--- config.mk ---
export PLATFORM = ihp-sg13g2
export DESIGN_NAME = reset_sequencer
export DESIGN_NICKNAME = d
export VERILOG_FILES = /design/src/rtl/reset_sequencer.sv
export SDC_FILE = /design/constraint.sdc
export NUM_CORES = 1
export LEC_CHECK = 0
export ABC_AREA = 1
export BUFFER_PORTS_ARGS = -buffer_cell sg13g2_buf_2
export CORE_AREA = 20 20 83 86
export CTS_CLUSTER_DIAMETER = 200
export DETAILED_ROUTE_END_ITERATION = 6
export DIE_AREA = 0 0 103 106
export PLACE_DENSITY = 0.43
export SLEW_MARGIN = 20
export SYNTH_ARGS = -nofsm -noshare
export SYNTH_HDL_FRONTEND = slang
export SYNTH_SLANG_ARGS = --single-unit
--- constraint.sdc ---
create_clock -name clk -period 0.9 [get_ports clk]
set_clock_uncertainty 0.05 [all_clocks]
set_input_delay 0.27 -clock clk [delete_from_list [all_inputs] [get_ports clk]]
set_output_delay 0.27 -clock clk [all_outputs]
set_load 0.05 [all_outputs]
--- src/rtl/reset_sequencer.sv ---
// Multi-channel reset sequencer: holds all downstream resets for RST_CYCLES,
// then releases channels lowest-first with a STAGGER_CYCLES gap between them.
module reset_sequencer #(
  parameter int unsigned NUM_CHANNELS   = 4,
  parameter int unsigned RST_CYCLES     = 1,
  parameter int unsigned STAGGER_CYCLES = 1
) (
  input  logic                    clk,
  input  logic                    reset,
  input  logic                    reset_gate,
  input  logic                    sw_reset_req,
  output logic [NUM_CHANNELS-1:0] rst_out,
  output logic                    seq_done,
  output logic                    busy
);

  localparam int unsigned MAX_CYC = (RST_CYCLES > STAGGER_CYCLES) ? RST_CYCLES : STAGGER_CYCLES;
  localparam int unsigned CNT_W   = $clog2(MAX_CYC) + 1;
  localparam int unsigned IDX_W   = $clog2(NUM_CHANNELS) + 1;

  localparam logic [CNT_W-1:0] HOLD_LAST = CNT_W'(RST_CYCLES - 1);
  localparam logic [CNT_W-1:0] STAG_LAST = CNT_W'(STAGGER_CYCLES - 1);
  localparam logic [IDX_W-1:0] IDX_LAST  = IDX_W'(NUM_CHANNELS - 1);
  localparam logic [IDX_W-1:0] IDX_ONE   = IDX_W'(1);
  localparam logic [CNT_W-1:0] CNT_ONE   = CNT_W'(1);
  localparam logic [NUM_CHANNELS-1:0] CH_ONE = NUM_CHANNELS'(1);

  typedef enum logic [1:0] {
    S_HOLD    = 2'd0,
    S_RELEASE = 2'd1,
    S_DONE    = 2'd2
  } state_t;

  state_t                  state_q, state_d;
  logic [CNT_W-1:0]        cnt_q, cnt_d;
  logic [IDX_W-1:0]        idx_q, idx_d;
  logic [NUM_CHANNELS-1:0] rst_out_d;
  logic                    seq_done_d;
  logic                    busy_d;

  // State, counters and all outputs are registered together
  always_ff @(posedge clk or posedge reset) begin
    if (reset) begin
      state_q  <= S_HOLD;
      cnt_q    <= '0;
      idx_q    <= '0;
      rst_out  <= '1;
      seq_done <= 1'b0;
      busy     <= 1'b1;
    end else begin
      state_q  <= state_d;
      cnt_q    <= cnt_d;
      idx_q    <= idx_d;
      rst_out  <= rst_out_d;
      seq_done <= seq_done_d;
      busy     <= busy_d;
    end
  end

  // Next-state logic; a software request overrides gating and any pending release
  always_comb begin
    state_d    = state_q;
    cnt_d      = cnt_q;
    idx_d      = idx_q;
    rst_out_d  = rst_out;
    seq_done_d = seq_done;
    busy_d     = busy;

    if (sw_reset_req) begin
      state_d    = S_HOLD;
      cnt_d      = '0;
      idx_d      = '0;
      rst_out_d  = '1;
      seq_done_d = 1'b0;
      busy_d     = 1'b1;
    end else begin
      case (state_q)
        S_HOLD: begin
          if (!reset_gate) begin
            if (cnt_q == HOLD_LAST) begin
              cnt_d        = '0;
              idx_d        = IDX_ONE;
              rst_out_d[0] = 1'b0;
              if (NUM_CHANNELS == 1) begin
                state_d    = S_DONE;
                seq_done_d = 1'b1;
                busy_d     = 1'b0;
              end else begin
                state_d    = S_RELEASE;
              end
            end else begin
              cnt_d = cnt_q + CNT_ONE;
            end
          end
        end

        S_RELEASE: begin
          if (!reset_gate) begin
            if (cnt_q == STAG_LAST) begin
              cnt_d     = '0;
              idx_d     = idx_q + IDX_ONE;
              rst_out_d = rst_out & ~(CH_ONE << idx_q);
              if (idx_q == IDX_LAST) begin
                state_d    = S_DONE;
                rst_out_d  = '0;
                seq_done_d = 1'b1;
                busy_d     = 1'b0;
              end
            end else begin
              cnt_d = cnt_q + CNT_ONE;
            end
          end
        end

        S_DONE: begin
          rst_out_d  = '0;
          seq_done_d = 1'b1;
          busy_d     = 1'b0;
        end

        default: begin
          state_d = S_HOLD;
        end
      endcase
    end
  end

endmodule
==> run metrics, run 1 <==
Synth Cell Area 0.001070 mm2; placed cells 99; Clk pwr share 15.0%; later-pin clock latency in the skew report 0.17 ns; DRC 0; vias in the first global route 579; max-fanout violation count 0; post-synthesis simple-gate area fraction 32.71%; die area 0.01092 mm2; Critical Path Source rst_out[3]; WL/cell 18.55 um; max-cap check violation count 0; Final Cycle Share 95.35%; number of H-tree levels 1; antenna diode count 0; Die X 103 um; number of CTS-inserted buffers 3; nets@finish 116; Hold-fix buffers, CTS 0; sequential power share 63.6%; Overflow after GRT 0; Non-Filler Instances 111; Worst setup SP type flip-flop; xor/xnor share of the synthesized area 1.356%; Gate power share 21.4%; sequential cell area fraction in the yosys report 50.34%; fin. max-slew vios 0; first drt pass iteration count 4; Sink Count 11; port bufs 9; Final WS setup 0.04181 ns; largest family of logic cells by synthesized area simple AND/OR/NAND/NOR gates; #FFs+latches synth 11; peak fanout along the critical path 3; worst vdd ir 0.006561 V; wl on Metal2 1106 um; leak pwr 0.1493 uW; gr usage total 2.851%; Net Count, Synth 82; Compound-Gate Fraction of Synth Area 6.780%; ANT nets after route 0; Syn Inst Count 78; WL Metal4 17 um; top layer in use Metal4; wire length on Metal3 936 um; first-pass GRT wire length 3355 um; Via density 5.180; register clock-pin slew on the reported worst setup and hold paths 0.07 ns; GPL Wtd Cong 0.4765; Pwr Total 1184 uW; initial core utilization 28.37%; clk buf depth 2; Min-Delay Path Class reg2reg; Core ar. 0.003774 mm2; Final Hold Viols 0; WP data required 0.58 ns; pwr/cell area 850.8 mW/mm2; critical path endpoint category output port; tap cells 0; Layout area overhead 30.00%; switching share of power 24.65%; WL final 2059 um; Worst-Margin Slew 0.2043 ns; Worst Path Class, Setup reg2out; share of post-route cells with drive strength above 1 27.03%; Crit Reg-Reg Startpoint state_q[1]; filler instances 274; largest net degree at the start of global routing 7; NetSw 291.8 uW; relative slew slack 91.85%; mux contribution to synthesized area 0%; TritonCTS clock tree done; Final HPWL DP 1631 um; I/O pin cnt 10; # setup viols final 0; Critical Path AT 0.54 ns; outcome finished, final reports clean; initial antenna violation count 0; TNS Setup 0 ns; post-place setup slack -0.05288 ns; Std-Cell Rows 16; Tmin final 0.8582 ns; Clock Tree Root buf_2; Int Pwr 892.1 uW; synth unique cells 16; initial DRC count 42; detailed-route via count 575; hold path start busy; Die Y 106 um; YS warnings 1; Max Clk Rate 1165 MHz; Avg Cell Area, Syn 13.72 um2
-- cell usage after synthesis (all sizes together) --
cell type	number	area, um2
dfrbpq	11	538.9
nand3	7	63.50
nand2	23	174.2
nor2	7	54.43
nor3	3	27.22
a21oi	5	45.36
nor4	1	10.89
nand2b	1	9.072
xnor2	1	14.52
o21ai	3	27.22
nand4	1	10.89
inv	15	94.35
-- power by group through the flow --
| stage | clock network, uW | registers [uW] | logic (uW) |
|---|---|---|---|
| floorplan | 0 | 768 | 136 |
| global placement | 0 | 759 | 227 |
| detailed placement | 0 | 760 | 226 |
| CTS | 190 | 746 | 230 |
| global route | 212 | 754 | 281 |
| finish | 178 | 753 | 254 |
-- per-layer routing --
| metal | GRT usage [%] | vias up |
|---|---|---|
| Metal5 | 0 | - |
| Metal4 | 0 | 0 |
| Metal1 | - | 319 |
| Metal2 | 6.713 | 250 |
| Metal3 | 4.937 | 6 |
-- path summary, 6_finish.rpt --
check / endpoint / slack (ns) / depth (start not counted)
min in group asynchronous: idx_q[0] / 0.38 / 3
setup reg to reg: idx_q[1] / 0.06 / 4
max in group asynchronous: rst_out[3] / 0.35 / 3
hold / removal: busy / 0.26 / 2
setup / recovery: rst_out[3] / 0.04 / 2
hold reg to reg: busy / 0.26 / 2
-- through the flow --
step | cell area [um2] | util, % | hold slack [ns]
final | 1392 | 36.88 | 0.2585
after detailed placement | 1245 | 32.98 | 0.2319
after global placement | 1245 | 32.98 | 0.2278
after global routing | 1392 | 36.88 | 0.2798
after floorplan | 1071 | - | 0.2160
after CTS | 1283 | 33.99 | 0.2547
-- layout by cell type (no fill, tap or decap) --
master,instances
nand2_1,21
inv_4,2
nand2b_1,1
nand4_1,1
dfrbpq_1,5
inv_1,13
a21oi_1,5
nand3_1,7
inv_2,1
nor2_2,2
o21ai_1,3
nand2_2,2
buf_1,17
buf_4,5
nor4_1,1
xnor2_1,1
dfrbpq_2,6
nor3_2,2
buf_2,10
nor3_1,1
nor2_1,5
-- repair_timing --
| item | CTS | global route |
|---|---|---|
| resized for setup | 1 | 13 |
| pin swaps | 0 | 6 |
| endpoints found under the setup margin | 1 | 13 |
| setup buffers | 0 | 8 |
-- sequential cells by signal, summed over array words and instances (netlist names) --
register  count
busy          1
seq_done      1
state_q       2
idx_q         3
rst_out       4
-- worst max-delay path, stage by stage (launching register included) --
cell	delay, ns
dfrbpq_2	0.21
inv_1	0.04
buf_4	0.12
-- kinds of logic (layout without fill, tap and decap cells) --
kind of cell | after synthesis | in the layout
and+or+nand+nor | 43 | 43
xor gates and xnor gates | 1 | 1
AOI/OAI and AO/OA | 8 | 8
buffers and inverters | 15 | 48
DFF | 11 | 11
-- layout make-up --
| cell class | instances | area (um2) | share of cell area [%] |
|---|---|---|---|
| clock inverter | 1 | 5.443 | 0.3911 |
| timing repair buffer | 29 | 259.5 | 18.64 |
| multi-input combinational | 52 | 455.4 | 32.72 |
| clock buffer | 3 | 27.22 | 1.956 |
| inverter | 15 | 94.35 | 6.780 |
| sequential | 11 | 549.8 | 39.50 |
(Power assumes the default switching activity.)
==> run 2: changes to the inputs <==
Settings changed: ABC_AREA 1 to not set, PLACE_DENSITY 0.43 to 0.39.
==> run 2 against run 1 <==
Net effect: design area down 17%; global-route usage down 0.26 points; first-iteration DRC count fell by 71%; utilization is 6.3 points lower; highest routed layer is now Metal3; critical endpoint is now busy.
==> run metrics, run 2 <==
critical path endpoint category flip-flop; #FFs+latches synth 11; max-fanout violation count 0; relative slew slack 92.00%; Overflow after GRT 0; RSZ-0062 raised after global routing false; # setup viols final 0; Die Y 106 um; GPL Wtd Cong 0.4677; Worst setup SP type flip-flop; die area 0.01092 mm2; first-pass GRT wire length 2959 um; detailed-route via count 437; nets@finish 84; vias in the first global route 513; largest net degree at the start of global routing 9; Final Hold Viols 0; Via density 5.532; WL/cell 21.63 um; initial antenna violation count 0; Hold-fix buffers, CTS 0; Critical Path AT 0.86 ns; Worst Path Class, Setup reg2reg; initial core utilization 24.81%; Synth Cell Area 936.2 um2; YS warnings 1; post-synth top area share 57.56%; Final Cycle Share 95.97%; post-place setup slack -0.05939 ns; later-pin clock latency in the skew report 0.17 ns; Final Cell Area 0.001154 mm2; Min-Delay Path Class in2reg; TritonCTS clock tree done; ANT nets after route 0; Final HPWL DP 1314 um; gr usage total 2.591%; synth unique cells 18; ranking of synthesized cells by area dfrbpq_1 58%, a21oi_1 7.8%, nor2_1 7.0%; clk buf depth 2; dpl cell area 0.001094 mm2; Final WS setup 0.03628 ns; max reg flops 4; Net Count, Synth 62; sequential cell area fraction in the yosys report 57.56%; initial DRC count 12; Die X 103 um; count leader, synth dfrbpq_1; leak pwr 0.1642 uW; Std-Cell Rows 16; register clock-pin slew on the reported worst setup and hold paths 0.07 ns; first drt pass iteration count 4; Top Registers rst_out (4), idx_q (3), state_q (2); Worst-Margin Slew 0.2006 ns; DRC 0; fin. max-slew vios 0; outcome finished, final reports clean; WL final 1709 um; cell taking the most area after synthesis dfrbpq_1; number of CTS-inserted buffers 3; port bufs 9; Tmin final 0.8637 ns; Max Clk Rate 1158 MHz; Core Util, Final 30.58%; max-cap check violation count 0; Synth top cells by count 11 x dfrbpq_1, 9 x inv_1, 9 x nor2_1, 8 x a21oi_1, 3 x nor2b_1; Core ar. 0.003774 mm2; tap cells 0; Sink Count 11; Largest Register rst_out; Avg Cell Area, Syn 16.14 um2; pwr/cell area 807.9 mW/mm2; WP data required 0.90 ns; Post-synth top flop dfrbpq_1; Clock Tree Root buf_2; number of H-tree levels 1; I/O pin cnt 10; peak fanout along the critical path 6; most frequent cells in the layout 10 x inv_1, 10 x dfrbpq_1, 10 x buf_2, 9 x nor2_1, 8 x a21oi_1; worst vdd ir 0.004414 V; Layout area overhead 23.26%; share of post-route cells with drive strength above 1 18.99%; Syn Inst Count 58; antenna diode count 0
[run 2: power by group]
part	switching (uW)	total, uW	internal [uW]
clock network	110	180	70.2
logic	44.0	74.0	30.0
registers	6.76	678	671
total	161	932	772
[run 2: metal layers]
metal | vias up | routed length (um) | GRT usage (%)
Metal5 | - | 0 | 0
Metal4 | 0 | 0 | 0
Metal3 | 0 | 755 | 4.312
Metal2 | 195 | 953 | 6.345
Metal1 | 242 | - | -
[run 2: metrics by stage]
step | std cells | power [uW] | setup TNS, ns | hold WS, ns
2_1_floorplan | 58 | 730.3 | 0 | 0.2335
4_1_cts | 79 | 934.9 | 0 | 0.2207
6_report | 79 | 932.3 | 0 | 0.2231
3_5_place_dp | 75 | 762.7 | -0.2881 | 0.2576
5_1_grt | 79 | 965.3 | 0 | 0.2117
3_3_place_gp | 75 | 764.3 | -0.2827 | 0.2526
[run 2: repair_timing]
action                                  in CTS  in global routing
setup buffers                                0                  0
endpoints found under the setup margin       0                  8
gates resized for setup                      0                  5
[run 2: logic make-up (layout without fill, tap and decap cells)]
kind of cell / count (synthesis) / in the layout / share of synthesized area, %
XOR/XNOR: 1 / 1 / 1.551
AND/OR/NAND/NOR: 25 / 25 / 23.26
flip-flops: 11 / 11 / 57.56
AO/OA/AOI/OAI: 11 / 11 / 11.62
buffers and inverters: 10 / 31 / 6.008
[run 2: worst paths after layout]
path                               from  slack (ns)    endpoint  cells past startpoint
max                          state_q[1]        0.04        busy                      3
max in group asynchronous         reset        0.33  rst_out[0]                      3
max reg2reg                  state_q[1]        0.04        busy                      3
min reg2reg                  rst_out[0]        0.27  rst_out[0]                      2
min in group asynchronous         reset        0.34    seq_done                      2
min                        sw_reset_req        0.22    idx_q[1]                      2
[run 2: critical path, cell delays in order (launching register included)]
cell and delay [ns]:
dfrbpq_1 0.24, or2_1 0.14, or4_1 0.23, a21oi_1 0.09
[run 2: final cells by class]
type	count	area (um2)
clock buffer	3	27.22
clock inverter	1	5.443
fill	269	2620
inverter	9	48.99
multi-input combinational	37	341.1
sequential	11	540.7
timing repair buffer	18	190.5
